<file path="src/rtl/rtl8201_mii_mac_rx.sv">
// ---------------------------------------------------------------------------
// rtl8201_mii_mac_rx
//
// Receive-side MAC for the RTL8201 MII PHY. It samples 4-bit nibbles while
// ETH_RX_DV is high, strips the 0x5 preamble and 0xD SFD, and assembles
// bytes low nibble first. Every post-SFD byte, the 4 FCS bytes included, is
// streamed to the user side. When DV falls, the block reports one
// end-of-frame status that covers CRC-32, length, RX_ER and nibble
// alignment.
//
// Ports
//   CLK          receive clock (ETH_RX_CLK); all logic uses the rising edge
//   RST          asynchronous, active-low reset
//   ETH_RX_DV    PHY receive data valid
//   ETH_RX_ER    PHY receive error
//   ETH_RX_DATA  PHY receive nibble
//   RECV_DATA    received byte, valid while RECV_VALID is high
//   RECV_VALID   one-cycle strobe per delivered byte
//   RECV_SOF     high with RECV_VALID on the first byte after the SFD
//   RECV_EOF     one-cycle end-of-frame strobe; status outputs are valid then
//   RECV_ERR     frame bad: CRC, RX_ER, odd nibble count, too short, too long
//   RECV_CRC_OK  CRC residue matched
//   RECV_LEN     bytes delivered in the frame, saturating at MAX_LEN
//   RECV_BUSY    high from the SFD until the RECV_EOF cycle inclusive
//
// There is no backpressure. The consumer must take one byte every 2 CLK.
// ---------------------------------------------------------------------------
module rtl8201_mii_mac_rx #(
  parameter int MIN_LEN = 64,
  parameter int MAX_LEN = 1518,
  parameter int LEN_W   = 11
) (
  input  logic             CLK,
  input  logic             RST,
  input  logic             ETH_RX_DV,
  input  logic             ETH_RX_ER,
  input  logic [3:0]       ETH_RX_DATA,
  output logic [7:0]       RECV_DATA,
  output logic             RECV_VALID,
  output logic             RECV_SOF,
  output logic             RECV_EOF,
  output logic             RECV_ERR,
  output logic             RECV_CRC_OK,
  output logic [LEN_W-1:0] RECV_LEN,
  output logic             RECV_BUSY
);

  localparam logic [31:0]      CRC_POLY    = 32'hEDB88320;
  localparam logic [31:0]      CRC_INIT    = 32'hFFFFFFFF;
  // Remainder left in the register after a good frame's FCS has been fed.
  localparam logic [31:0]      CRC_RESIDUE = 32'hDEBB20E3;
  localparam logic [3:0]       NIB_PRE     = 4'h5;
  localparam logic [3:0]       NIB_SFD     = 4'hD;
  localparam logic [LEN_W-1:0] MIN_LEN_C   = LEN_W'(MIN_LEN);
  localparam logic [LEN_W-1:0] MAX_LEN_C   = LEN_W'(MAX_LEN);
  localparam logic [LEN_W-1:0] LEN_ONE     = LEN_W'(1);

  typedef enum logic [1:0] {
    ST_IDLE,
    ST_PRE,
    ST_DATA,
    ST_DROP
  } state_t;

  state_t state_reg, state_next;

  // dv_q_reg is the previous-cycle DV. It resets to 1, so a frame that is
  // already in flight when reset is released looks like "DV still high" and
  // is ignored until DV drops.
  logic             dv_q_reg;
  logic             phase_reg,    phase_next;     // 1: low nibble is held
  logic [3:0]       lo_nib_reg,   lo_nib_next;
  logic [31:0]      crc_reg,      crc_next;
  logic [LEN_W-1:0] count_reg,    count_next;     // saturates at MAX_LEN
  logic             over_reg,     over_next;      // saw a byte past MAX_LEN
  logic             rxer_reg,     rxer_next;      // RX_ER seen in DATA
  logic             sof_pend_reg, sof_pend_next;  // next delivered byte is first

  logic [7:0]       data_reg,     data_next;
  logic             valid_reg,    valid_next;
  logic             sof_reg,      sof_next;
  logic             eof_reg,      eof_next;
  logic             err_reg,      err_next;
  logic             crc_ok_reg,   crc_ok_next;
  logic [LEN_W-1:0] len_reg,      len_next;
  logic             busy_reg,     busy_next;

  logic             dv_rise;
  logic [7:0]       rx_byte;
  logic             crc_match;

  // Reflected CRC-32 over one byte, LSB first.
  function automatic logic [31:0] crc32_byte(input logic [31:0] crc_in,
                                             input logic [7:0]  data_in);
    logic [31:0] c;
    c = crc_in;
    for (int i = 0; i < 8; i++) begin
      if (c[0] ^ data_in[i]) begin
        c = (c >> 1) ^ CRC_POLY;
      end else begin
        c = c >> 1;
      end
    end
    return c;
  endfunction

  assign dv_rise   = ETH_RX_DV && !dv_q_reg;
  assign rx_byte   = {ETH_RX_DATA, lo_nib_reg};
  assign crc_match = (crc_reg == CRC_RESIDUE);

  // -------------------------------------------------------------------------
  // State register
  // -------------------------------------------------------------------------
  always_ff @(posedge CLK or negedge RST) begin
    if (!RST) begin
      state_reg <= ST_IDLE;
    end else begin
      state_reg <= state_next;
    end
  end

  // -------------------------------------------------------------------------
  // Next-state and datapath next values
  // -------------------------------------------------------------------------
  always_comb begin
    state_next    = state_reg;
    phase_next    = phase_reg;
    lo_nib_next   = lo_nib_reg;
    crc_next      = crc_reg;
    count_next    = count_reg;
    over_next     = over_reg;
    rxer_next     = rxer_reg;
    sof_pend_next = sof_pend_reg;
    data_next     = data_reg;
    // Strobes and status are single-cycle pulses.
    valid_next    = 1'b0;
    sof_next      = 1'b0;
    eof_next      = 1'b0;
    err_next      = 1'b0;
    crc_ok_next   = 1'b0;
    len_next      = '0;

    case (state_reg)
      ST_IDLE: begin
        if (dv_rise) begin
          if (ETH_RX_DATA == NIB_PRE) begin
            state_next = ST_PRE;
          end else begin
            state_next = ST_DROP;
          end
        end
      end

      ST_PRE: begin
        if (!ETH_RX_DV) begin
          // A carrier that ends inside the preamble is silently discarded.
          state_next = ST_IDLE;
        end else if (ETH_RX_ER) begin
          state_next = ST_DROP;
        end else if (ETH_RX_DATA == NIB_PRE) begin
          state_next = ST_PRE;
        end else if (ETH_RX_DATA == NIB_SFD) begin
          state_next    = ST_DATA;
          phase_next    = 1'b0;
          crc_next      = CRC_INIT;
          count_next    = '0;
          over_next     = 1'b0;
          rxer_next     = 1'b0;
          sof_pend_next = 1'b1;
        end else begin
          state_next = ST_DROP;
        end
      end

      ST_DATA: begin
        if (!ETH_RX_DV) begin
          // End of frame. A held low nibble (phase_reg=1) means an odd
          // nibble count. That nibble is discarded and flags the frame.
          state_next  = ST_IDLE;
          eof_next    = 1'b1;
          crc_ok_next = crc_match;
          len_next    = count_reg;
          err_next    = !crc_match || rxer_reg || phase_reg ||
                        (count_reg < MIN_LEN_C) || over_reg;
        end else begin
          if (ETH_RX_ER) begin
            rxer_next = 1'b1;
          end
          phase_next = !phase_reg;
          if (!phase_reg) begin
            lo_nib_next = ETH_RX_DATA;
          end else begin
            // Bytes past MAX_LEN still go through the CRC. They are only
            // withheld from the user side and flagged as oversize.
            crc_next = crc32_byte(crc_reg, rx_byte);
            if (count_reg < MAX_LEN_C) begin
              count_next    = count_reg + LEN_ONE;
              valid_next    = 1'b1;
              data_next     = rx_byte;
              sof_next      = sof_pend_reg;
              sof_pend_next = 1'b0;
            end else begin
              over_next = 1'b1;
            end
          end
        end
      end

      ST_DROP: begin
        if (!ETH_RX_DV) begin
          state_next = ST_IDLE;
        end
      end

      default: begin
        state_next = ST_IDLE;
      end
    endcase

    // BUSY stays high through the EOF cycle. That cycle is the one where
    // DATA is being left.
    busy_next = (state_reg == ST_DATA) || (state_next == ST_DATA);
  end

  // -------------------------------------------------------------------------
  // Datapath and output registers
  // -------------------------------------------------------------------------
  always_ff @(posedge CLK or negedge RST) begin
    if (!RST) begin
      dv_q_reg     <= 1'b1;
      phase_reg    <= 1'b0;
      lo_nib_reg   <= '0;
      crc_reg      <= CRC_INIT;
      count_reg    <= '0;
      over_reg     <= 1'b0;
      rxer_reg     <= 1'b0;
      sof_pend_reg <= 1'b0;
      data_reg     <= '0;
      valid_reg    <= 1'b0;
      sof_reg      <= 1'b0;
      eof_reg      <= 1'b0;
      err_reg      <= 1'b0;
      crc_ok_reg   <= 1'b0;
      len_reg      <= '0;
      busy_reg     <= 1'b0;
    end else begin
      dv_q_reg     <= ETH_RX_DV;
      phase_reg    <= phase_next;
      lo_nib_reg   <= lo_nib_next;
      crc_reg      <= crc_next;
      count_reg    <= count_next;
      over_reg     <= over_next;
      rxer_reg     <= rxer_next;
      sof_pend_reg <= sof_pend_next;
      data_reg     <= data_next;
      valid_reg    <= valid_next;
      sof_reg      <= sof_next;
      eof_reg      <= eof_next;
      err_reg      <= err_next;
      crc_ok_reg   <= crc_ok_next;
      len_reg      <= len_next;
      busy_reg     <= busy_next;
    end
  end

  assign RECV_DATA   = data_reg;
  assign RECV_VALID  = valid_reg;
  assign RECV_SOF    = sof_reg;
  assign RECV_EOF    = eof_reg;
  assign RECV_ERR    = err_reg;
  assign RECV_CRC_OK = crc_ok_reg;
  assign RECV_LEN    = len_reg;
  assign RECV_BUSY   = busy_reg;

endmodule
</file>
<file path="config.mk">
export PLATFORM = ihp-sg13g2
export DESIGN_NAME = rtl8201_mii_mac_rx
export DESIGN_NICKNAME = d
export VERILOG_FILES = /design/src/rtl/rtl8201_mii_mac_rx.sv
export SDC_FILE = /design/constraint.sdc
export NUM_CORES = 1
export LEC_CHECK = 0
export BUFFER_PORTS_ARGS = -buffer_cell sg13g2_buf_2
export CORE_AREA = 17 17 124 127
export DETAILED_ROUTE_END_ITERATION = 6
export DIE_AREA = 0 0 141 144
export PLACE_DENSITY = 0.82
export RECOVER_POWER = 25
export SYNTH_ARGS = -nofsm -noshare
export SYNTH_HDL_FRONTEND = slang
export SYNTH_SLANG_ARGS = --single-unit
</file>
<file path="constraint.sdc">
create_clock -name CLK -period 2.25 [get_ports CLK]
set_clock_uncertainty 0.1 [all_clocks]
set_input_delay 0.45 -clock CLK [delete_from_list [all_inputs] [get_ports CLK]]
set_output_delay 0.45 -clock CLK [all_outputs]
set_load 0.03 [all_outputs]
</file>
<file path="ihp-sg13g2_excerpts/config.mk">
# Excerpt of ihp-sg13g2/config.mk
# A value set with ?= is a default, which the design's own settings replace.
export DONT_USE_CELLS += \
sg13g2_lgcp_1 \
sg13g2_sighold \
sg13g2_slgcp_1 \
sg13g2_dfrbp_2
export IO_PLACER_V ?= Metal2
export IO_PLACER_H ?= Metal3
export CORE_MARGIN ?= 17.5
export PLACE_DENSITY ?= 0.65
export MIN_ROUTING_LAYER    ?= Metal2
export MAX_ROUTING_LAYER    ?= Metal5
</file>
<file path="ihp-sg13g2_excerpts/tech.lef">
# Excerpt of ihp-sg13g2/lef/sg13g2_tech.lef
LAYER Metal1
  TYPE ROUTING ;
  DIRECTION HORIZONTAL ;
  PITCH 0.42 ;
  WIDTH 0.16 ;
END Metal1
LAYER Metal2
  TYPE ROUTING ;
  DIRECTION VERTICAL ;
  PITCH 0.48 ;
  WIDTH 0.20 ;
END Metal2
LAYER Metal3
  TYPE ROUTING ;
  DIRECTION HORIZONTAL ;
  PITCH 0.42 ;
  WIDTH 0.20 ;
END Metal3
LAYER Metal4
  TYPE ROUTING ;
  DIRECTION VERTICAL ;
  PITCH 0.48 ;
  WIDTH 0.20 ;
END Metal4
LAYER Metal5
  TYPE ROUTING ;
  DIRECTION HORIZONTAL ;
  PITCH 0.42 ;
  WIDTH 0.20 ;
END Metal5
# Excerpt of ihp-sg13g2/lef/sg13g2_stdcell.lef
SITE CoreSite
  CLASS CORE ;
  SIZE 0.48 BY 3.78 ;
END CoreSite
</file>
<file path="ihp-sg13g2_excerpts/setRC.tcl">
# Excerpt of ihp-sg13g2/setRC.tcl
# kohm/um and pF/um, for estimates until the routed wires are extracted.
set_layer_rc -layer Metal2 -resistance 2.53519E-03 -capacitance 1.69121E-04
set_layer_rc -layer Metal3 -resistance 1.54329E-03 -capacitance 1.82832E-04
set_layer_rc -layer Metal4 -resistance 6.31424E-04 -capacitance 1.66454E-04
set_layer_rc -layer Metal5 -resistance 6.84051E-04 -capacitance 8.57431E-05
set_wire_rc -signal -resistance 2.07259E-03 -capacitance 1.73072E-04
set_wire_rc -clock -resistance 2.48603E-03 -capacitance 1.44812E-04
</file>
<file path="ihp-sg13g2_excerpts/cells.lib">
/* An excerpt, not the whole library; the values are those that the flow read. It holds, for a
   selection of cell families, the type with the most instances after synthesis (run 1). It also
   covers part of the worst setup path after layout (run 1). Some of that path's arcs have their
   delay table, in full. Everything else is left out. */
/* ihp-sg13g2/lib/sg13g2_stdcell_typ_1p20V_25C.lib */
library (sg13g2_stdcell_typ_1p20V_25C) {
  delay_model : table_lookup;
  capacitive_load_unit (1,pf);
  leakage_power_unit : "1pW";
  time_unit : "1ns";
  voltage_unit : "1V";
  input_threshold_pct_fall : 50;
  input_threshold_pct_rise : 50;
  nom_temperature : 25;
  nom_voltage : 1.2;
  output_threshold_pct_fall : 50;
  output_threshold_pct_rise : 50;
  slew_lower_threshold_pct_fall : 20;
  slew_lower_threshold_pct_rise : 20;
  slew_upper_threshold_pct_fall : 80;
  slew_upper_threshold_pct_rise : 80;
  operating_conditions (sg13g2_stdcell_typ_1p20V_25C) {
    process : 1;
    temperature : 25;
    voltage : 1.2;
  }
  lu_table_template (TIMING_DELAY_7x7ds1) {
    variable_1 : input_net_transition;
    variable_2 : total_output_net_capacitance;
  }
  cell (sg13g2_dfrbpq_1) {
    area : 48.9888;
    cell_leakage_power : 510.516;
    pin (Q) {
      direction : "output";
      function : "IQ";
      timing () {
        related_pin : "CLK";
        timing_sense : non_unate;
        timing_type : rising_edge;
        cell_rise (TIMING_DELAY_7x7ds1) {
          index_1 ("0.0186, 0.0966, 0.174, 0.3294, 0.6408, 1.263, 2.5074");
          index_2 ("0.001, 0.0234, 0.039, 0.0648, 0.108, 0.18, 0.3");
          values ( \
            "0.156312, 0.221556, 0.264872, 0.336742, 0.456284, 0.655461, 0.98727", \
            "0.193883, 0.259702, 0.303134, 0.374646, 0.494267, 0.693571, 1.02603", \
            "0.219552, 0.28525, 0.328671, 0.400172, 0.519756, 0.718981, 1.05283", \
            "0.258003, 0.323679, 0.367198, 0.438686, 0.558207, 0.75734, 1.0894", \
            "0.313349, 0.378983, 0.422406, 0.494019, 0.613563, 0.812697, 1.14462", \
            "0.389671, 0.455303, 0.498808, 0.570266, 0.689911, 0.889149, 1.22102", \
            "0.492522, 0.55849, 0.601935, 0.673454, 0.793027, 0.992345, 1.32417" \
          );
        }
      }
    }
    pin (CLK) {
      direction : "input";
      capacitance : 0.00276968;
    }
    pin (D) {
      direction : "input";
      capacitance : 0.00141962;
    }
    pin (RESET_B) {
      direction : "input";
      capacitance : 0.00508666;
    }
    ff (IQ,IQN) {
      clear : "RESET_B'";
      clocked_on : "CLK";
      next_state : "D";
    }
  }
  cell (sg13g2_nand2_1) {
    area : 7.2576;
    cell_leakage_power : 81.2456;
    pin (Y) {
      direction : "output";
      function : "!(A*B)";
    }
    pin (A) {
      direction : "input";
      capacitance : 0.00288593;
    }
    pin (B) {
      direction : "input";
      capacitance : 0.00297812;
    }
  }
  cell (sg13g2_nor2_1) {
    area : 7.2576;
    cell_leakage_power : 82.9235;
    pin (Y) {
      direction : "output";
      function : "!(A+B)";
    }
    pin (A) {
      direction : "input";
      capacitance : 0.00304068;
    }
    pin (B) {
      direction : "input";
      capacitance : 0.00291906;
    }
  }
  cell (sg13g2_o21ai_1) {
    area : 9.072;
    cell_leakage_power : 126.64;
    pin (Y) {
      direction : "output";
      function : "!((A1+A2)*B1)";
    }
    pin (A1) {
      direction : "input";
      capacitance : 0.00337155;
    }
    pin (A2) {
      direction : "input";
      capacitance : 0.0033406;
    }
    pin (B1) {
      direction : "input";
      capacitance : 0.00320963;
    }
  }
  cell (sg13g2_xnor2_1) {
    area : 14.5152;
    cell_leakage_power : 194.767;
    pin (Y) {
      direction : "output";
      function : "!(A^B)";
      timing () {
        related_pin : "A";
        timing_sense : non_unate;
        timing_type : combinational;
        cell_rise (TIMING_DELAY_7x7ds1) {
          index_1 ("0.0186, 0.0966, 0.174, 0.3294, 0.6408, 1.263, 2.5074");
          index_2 ("0.001, 0.0234, 0.039, 0.0648, 0.108, 0.18, 0.3");
          values ( \
            "0.0543961, 0.186415, 0.276347, 0.425112, 0.673708, 1.0878, 1.77715", \
            "0.0819378, 0.218583, 0.308879, 0.457737, 0.706543, 1.12047, 1.81123", \
            "0.0990472, 0.246367, 0.337443, 0.486359, 0.735361, 1.15033, 1.8393", \
            "0.12188, 0.295512, 0.392438, 0.544284, 0.793939, 1.20834, 1.89846", \
            "0.150674, 0.374493, 0.486539, 0.652652, 0.911142, 1.32857, 2.01918", \
            "0.186094, 0.487448, 0.627663, 0.825129, 1.11529, 1.55645, 2.25615", \
            "0.232454, 0.638056, 0.827124, 1.08221, 1.43543, 1.94333, 2.70026" \
          );
        }
      }
    }
    pin (A) {
      direction : "input";
      capacitance : 0.00562179;
    }
    pin (B) {
      direction : "input";
      capacitance : 0.00508831;
    }
  }
}
</file>
# Cells and area after synthesis (run 1), for the excerpt's cell types
# synth_cells_by_type
cell_type	n	area_um2
dfrbpq_1	79	3870.1
xnor2_1	59	856.4
o21ai_1	38	344.7
nand2_1	34	246.8
nor2_1	21	152.4
other types (21)	138	1502.2
total	369	6972.7

# Slew, load and delay along the final worst setup path (run 1)
# With extracted wires. A load is pins plus wire; the timer also models wire resistance, so a delay can differ from the table's value at that load.
# layout_launch
path_type	register -> register
launch_clk_at_ns	0.3310
# layout_arcs
cell_type	pins	edges	input_wire_delay_ns	input_slew_ns	load_cap_pF	arc_delay_ns	out_arrival_ns
dfrbpq_1	CLK->Q	rise->rise	0.0000	0.0320	0.0172	0.2101	0.5411
xnor2_1	A->Y	rise->rise	0.0002	0.0779	0.0538	0.3858	0.9271
xnor2_1	B->Y	rise->rise	0.0012	0.4596	0.0312	0.4031	1.3315
xnor2_1	A->Y	rise->fall	0.0005	0.3418	0.0162	0.2214	1.5534
xnor2_1	B->Y	fall->fall	0.0002	0.1482	0.0050	0.1346	1.6882
o21ai_1	A2->Y	fall->rise	0.0000	0.0575	0.0039	0.0941	1.7824
# layout_path_end
arrival_time_ns	1.7824
required_time_ns	2.3490
slack_ns	0.5666

==> results of run 1 <==
cells in the final DEF, fill, tap and decap left out:
| cell | count |
|---|---|
| a21o_1 | 4 |
| a21oi_1 | 10 |
| a221oi_1 | 1 |
| a22oi_1 | 2 |
| and2_1 | 16 |
| and3_1 | 1 |
| and4_1 | 5 |
| buf_1 | 37 |
| buf_2 | 30 |
| buf_4 | 1 |
| buf_8 | 16 |
| dfrbpq_1 | 79 |
| inv_1 | 19 |
| mux2_1 | 19 |
| nand2_1 | 34 |
| nand2b_1 | 4 |
| nand3_1 | 8 |
| nand3b_1 | 2 |
| nand4_1 | 4 |
| nor2_1 | 21 |
| nor2b_1 | 5 |
| nor3_1 | 7 |
| nor4_1 | 7 |
| nor4_2 | 1 |
| o21ai_1 | 38 |
| xnor2_1 | 59 |
| xor2_1 | 12 |
stage by stage:
| stage | utilization (%) | setup slack (ps) | hold WS (ps) |
|---|---|---|---|
| 2_1_floorplan | - | 686 | 154 |
| 3_3_place_gp | 65.8 | 369 | 167 |
| 3_5_place_dp | 65.8 | 331 | 166 |
| 4_1_cts | 69.4 | 578 | 186 |
| 5_1_grt | 69.3 | 467 | 204 |
| 6_report | 69.3 | 567 | 182 |
power breakdown:
group          internal (W)  switching (W)
combinational       0.00110        0.00131
sequential          0.00248       0.000234
clock              0.000536       0.000345
total               0.00411        0.00189
cell usage after synthesis, drive strengths merged, types with 10 or more instances:
library cell / number / share of area (%)
dfrbpq: 79 / 56
xnor2: 59 / 12
o21ai: 38 / 4.9
nand2: 34 / 3.5
nor2: 21 / 2.2
mux2: 19 / 4.9
inv: 18 / 1.4
and2: 16 / 2.1
buf: 12 / 1.3
xor2: 12 / 2.5
a21oi: 10 / 1.3
final timing paths:
path                                    from      endpoint  slack [ps]  cells after the start
worst max-delay path              crc_reg[3]   crc_reg[20]         570                      5
worst min-delay path            sof_pend_reg      RECV_SOF         180                      2
worst max register to register    crc_reg[3]   crc_reg[20]         570                      5
worst min register to register  sof_pend_reg      RECV_SOF         180                      2
max in group asynchronous                RST  count_reg[1]        1140                      4
min in group asynchronous                RST      rxer_reg         310                      1
per-layer routing:
metal	vias up	wire, um	track usage, %
Metal5	-	0	0
Metal4	0	380	0
Metal2	1276	6090	21.0
Metal3	63	5260	13.2
Metal1	1448	-	-
worst max-delay path, delay by kind of cell (launching register included):
family | cells | cell delay (ps)
flip-flops | 1 | 210
XOR/XNOR | 4 | 1140
AO/OA/AOI/OAI | 1 | 90
final cells by class:
| class | instances | area, um2 |
|---|---|---|
| flip-flops and latches | 79 | 3870 |
| clock inverters | 1 | 5.44 |
| fillers | 507 | 3460 |
| repair buffers | 67 | 541 |
| multi-input cells | 260 | 2910 |
| clock buffers | 17 | 392 |
| inverters | 18 | 98.0 |
cell families after synthesis:
group,count (synthesis),share of synthesized area [%]
buf+inv,30,2.73
xor+xnor,71,14.8
simple gates,115,14.5
compound gates,55,7.49
flops,79,55.5
mux,19,4.94
==> key figures, run 1 <==
Outcome
  – Status: complete, but fails checks
  – Failing checks: fanout limit

STA
  – Relative max-transition margin: 81.7%
  – Slew @ Worst Pin: 460 ps
  – Max-slew violation count: 0
  – Setup Total Neg Slack: 0 ps
  – Post-route clock period utilization: 74.8%
  – Final setup fails: 0
  – RSZ-0062 raised after global routing: false
  – Pins over their fanout limit: 1
  – Final min period: 1680 ps
  – Fmax: 594 MHz
  – Final Hold Fails: 0

Clock network
  – Post-CTS Setup Inserts: 0
  – Clk slew on worst S/H paths: 30 ps
  – TritonCTS Buffers: 17
  – CTS max path bufs: 2
  – Clock Root Buffer: buf_4
  – Post-CTS Resized: 0
  – Hold buffer count at cts: 0
  – Clock Sinks: 79
  – CTS tree: done
  – Skew-Pair Late Insertion Delay: 330 ps
  – # H-tree levels: 4

Logic synthesis
  – Top_reg_cell synth: dfrbpq_1
  – Post-synthesis cell area: 0.00697 mm2
  – Post-Syn Area per Cell: 18.9 um2
  – Sequential fraction of the synthesis area: 55.5%
  – Synth Instances: 369
  – YS warnings: 1
  – Netlist cell types: 26
  – Syn nets: 377
  – Synth Register Bits: 79

Global routing
  – Gr usage total: 8.34%
  – First-pass GRT wire length: 18.9 mm
  – Largest net degree at the start of global routing: 17
  – Initial antenna violation count: 0
  – Global route overflow: 0
  – Vias in the first global route: 2805

Detailed routing
  – DR WL/cell: 26.5 um
  – Final wirelength: 11.7 mm
  – Vias: 2787
  – DR DRC count: 0
  – Initial DRC Count: 174
  – Final ANT Viol Nets: 0
  – First-pass detailed-route iteration total: 4
  – Via density: 6.31

Layout
  – Area growth syn-to-layout: 12.1%
  – ANT cells: 0
  – Final instance area: 0.00782 mm2
  – Share of cells above drive strength 1: 10.9%
  – Max reg flops: 32
  – Non-Filler Instances: 442
  – Nets: 451

Die
  – Die Wd: 141 um
  – Core area: 0.0113 mm2
  – Row cnt: 28
  – IO Pins: 33
  – Tapcells: 0
  – Initial Utilization: 61.8%
  – Die height: 144 um
  – Die ar.: 0.0203 mm2

Worst setup path
  – CP Capture Type: flop
  – Setup crit start kind: flop
  – Worst Path Max Fanout: 5
  – Most used cell, CP: xnor2_1
  – CP max-delay cell: xnor2_1
  – Critical path required time: 2350 ps
  – Critical path, cell by cell: xnor2_1 > xnor2_1 > xnor2_1 > xnor2_1 > o21ai_1
  – Worst EP arrival: 1780 ps
  – Delay of the slowest critical-path stage: 400 ps
  – Setup CP Type: flop to flop

Placement
  – Placed cells: 424
  – Post-DP HPWL: 8.92 mm
  – DP Area: 0.00743 mm2
  – Number of port buffers: 32
  – RD Place Congestion: 0.464

Power and ir drop
  – Maximum vdd drop: 0.0509 V
  – Final Total Pwr: 0.00600 W
  – Power per cell area: 767 mW/mm2
  – Lkg Pwr: 267 nW

Min path
  – Hold/Removal Path Class: flop to flop

Job
  – Max-Cap Viols: 0
No activity file was read; power rests on OpenSTA's default activity.
==> run 2: changes to the inputs <==
--- a/config.mk
+++ b/config.mk
@@ -6,10 +6,10 @@
 export NUM_CORES = 1
 export LEC_CHECK = 0
 export BUFFER_PORTS_ARGS = -buffer_cell sg13g2_buf_2
-export CORE_AREA = 17 17 124 127
+export CORE_AREA = 17 17 127 130
 export DETAILED_ROUTE_END_ITERATION = 6
-export DIE_AREA = 0 0 141 144
-export PLACE_DENSITY = 0.82
+export DIE_AREA = 0 0 144 147
+export PLACE_DENSITY = 0.78
 export RECOVER_POWER = 25
 export SYNTH_ARGS = -nofsm -noshare
 export SYNTH_HDL_FRONTEND = slang
==> constraint.sdc (replaced) <==
create_clock -name CLK -period 1.75 [get_ports CLK]
set_clock_uncertainty 0.1 [all_clocks]
set_input_delay 0.35 -clock CLK [delete_from_list [all_inputs] [get_ports CLK]]
set_output_delay 0.35 -clock CLK [all_outputs]
set_load 0.03 [all_outputs]
==> key figures, run 2 (synthesized netlist as in run 1, its figures left out) <==
Global routing
  – Global route overflow: 0 (unchanged)
  – Gr usage total: 7.89% (-0.45 points)
  – Largest net degree at the start of global routing: 17 (unchanged)
  – Vias in the first global route: 2972 (+6.0%)
  – First-pass GRT wire length: 18.9 mm (unchanged)
  – Initial antenna violation count: 0 (unchanged)

Clock network
  – # H-tree levels: 4 (unchanged)
  – TritonCTS Buffers: 17 (unchanged)
  – Clk slew on worst S/H paths: 30 ps (about the same)
  – CTS tree: done
  – Hold buffer count at cts: 0 (unchanged)
  – Clock Sinks: 79 (unchanged)
  – Clock Root Buffer: buf_4
  – CTS max path bufs: 2 (unchanged)
  – Post-CTS Resized: 0 (unchanged)
  – Post-CTS Setup Inserts: 0 (unchanged)
  – Skew-Pair Late Insertion Delay: 330 ps (about the same)

Die
  – Tapcells: 0 (unchanged)
  – Row cnt: 29 (+3.6%)
  – Die ar.: 0.0212 mm2 (+4.3%)
  – Die Wd: 144 um (+2.1%)
  – IO Pins: 33 (unchanged)
  – Initial Utilization: 58.1% (-3.7 points)
  – Die height: 147 um (+2.1%)
  – Core area: 0.0120 mm2 (+6.4%)

Worst setup path
  – Worst R2R Path Depth: 5 (unchanged)
  – Critical path required time: 1840 ps (-510 ps)
  – CP max-delay cell: xnor2_1
  – Reg-to-Reg End: crc_reg[29]
  – Worst R2R Start: crc_reg[0]
  – Most used cell, CP: xnor2_1
  – Setup crit start kind: flop
  – Delay of the slowest critical-path stage: 330 ps (-70 ps)
  – Critical path, cell by cell: xnor2_1 > xnor2_1 > xnor2_1 > xnor2_1 > o21ai_1
  – Setup CP Type: flop to flop
  – Crit path buf inv count: 0 (unchanged)
  – Worst EP arrival: 1610 ps (-170 ps)
  – Worst Path Max Fanout: 5 (unchanged)
  – Top Family by Delay on Critical Path: XOR/XNOR gates
  – Flop2flop setup slack: 240 ps (-330 ps)
  – CP Capture Type: flop

STA
  – Slew @ Worst Pin: 352 ps (-108 ps)
  – Final setup fails: 0 (unchanged)
  – Relative max-transition margin: 86.0% (+4.3 points)
  – Final Worst Setup Slack: 239 ps (-328 ps)
  – Max-slew violation count: 0 (unchanged)
  – RSZ-0062 raised after global routing: false
  – Pins over their fanout limit: 1 (unchanged)
  – Post-route clock period utilization: 86.4% (+12 points)
  – Fmax: 662 MHz (+11%)
  – Final min period: 1510 ps (-172 ps)
  – Final Hold Fails: 0 (unchanged)
  – Setup Total Neg Slack: 0 ps (unchanged)

Detailed routing
  – Final wirelength: 11.5 mm (-1.8%)
  – Highest Signal Layer: Metal4
  – Vias: 2860 (+2.6%)
  – DR WL/cell: 25.2 um (-5.0%)
  – First-pass detailed-route iteration total: 4 (unchanged)
  – WL Metal2: 6.22 mm (+2.1%)
  – DR DRC count: 0 (unchanged)
  – Final ANT Viol Nets: 0 (unchanged)
  – Initial DRC Count: 173 (-0.57%)
  – WL Metal4: 354 um (-6.8%)
  – Via density: 6.26 (-0.75%)
  – Wire length on Metal3: 4.94 mm (-6.0%)

Min path
  – WHS Endpoint: rxer_reg
  – Hold Path Origin: ETH_RX_ER
  – Hold/Removal Path Class: input port to flop
  – Worst Hold Depth: 3 (+1)

Placement
  – RD Place Congestion: 0.469 (+1.1%)
  – Setup WS pre-CTS: 31.2 ps (-300 ps)
  – Number of port buffers: 32 (unchanged)
  – Placed cells: 439 (+3.5%)
  – Post-DP HPWL: 8.80 mm (-1.4%)

Layout
  – Commonest non-fill, non-tap cell in the layout: dfrbpq_1
  – Most frequent cells in the layout: dfrbpq_1, xnor2_1, buf_1, o21ai_1, buf_2
  – Final core occ: 66.2% (-3.2 points)
  – Area growth syn-to-layout: 13.8%
  – Share of cells above drive strength 1: 11.6% (+0.74 points)
  – Nets: 466 (+3.3%)
  – Non-Filler Instances: 457 (+3.4%)
  – ANT cells: 0 (unchanged)
  – Max reg flops: 32 (unchanged)

Power and ir drop
  – Final Total Pwr: 0.00788 W (+31%)
  – Power per cell area: 993 mW/mm2 (+29%)
  – Maximum vdd drop: 0.0207 V (-59%)
  – Lkg Pwr: 310 nW (+16%)

Outcome
  – Status: complete, but fails checks
  – Failing checks: fanout limit

Job
  – Max-Cap Viols: 0 (unchanged)
-- run 2: changes by cell type in the layout (fill, tap and decap cells not counted) --
cell	before	now
buf_1	37	47
buf_2	30	35
-- run 2: stage by stage --
stage | instance area, um2 | hold slack, ps
4_1_cts | 7940 | 87.6
3_3_place_gp | 7540 | 169
2_1_floorplan | 6970 | 154
3_5_place_dp | 7540 | 183
5_1_grt | 7940 | 112
6_report | 7940 | 127
-- run 2: power by group --
part / switching (W) / total (W) / internal [W]
clock: 0.000455 / 0.00115 / 0.000690
combinational: 0.00175 / 0.00326 / 0.00151
sequential: 0.000287 / 0.00347 / 0.00318
total: 0.00250 / 0.00788 / 0.00538
-- run 2: cell type report --
type	count	area [um2]
Timing Repair Buffer	82	659
Clock inverter	1	5.44
Multi-Input combinational cell	260	2910
Fill cell	541	4060
Inverter	18	98.0
Clock buffer	17	392
Sequential cell	79	3870
-- run 2: per-layer routing --
layer   up-vias  global-route usage [%]
Metal1     1477                       -
Metal2     1323                    21.1
Metal3       60                    11.8
Metal4        0                       0
Metal5        -                       0
-- run 2: worst max-delay path by stage --
stage	startpoint	to	slack [ps]	cells past startpoint
6_report	crc_reg[0]	crc_reg[29]	240	5
2_1_floorplan	ETH_RX_DV	count_reg[9]	290	5
3_5_place_dp	ETH_RX_DATA[1]	crc_reg[30]	30	8
3_3_place_gp	ETH_RX_DATA[1]	count_reg[1]	80	6
5_1_grt	crc_reg[0]	crc_reg[29]	100	5
4_1_cts	crc_reg[6]	crc_reg[29]	230	5
-- run 2: worst register-to-register path: cells and delay by family (launching register included) --
family          cells  stage delay (ps)
compound gates      1              130
xor+xnor            4              930
flops               1              210
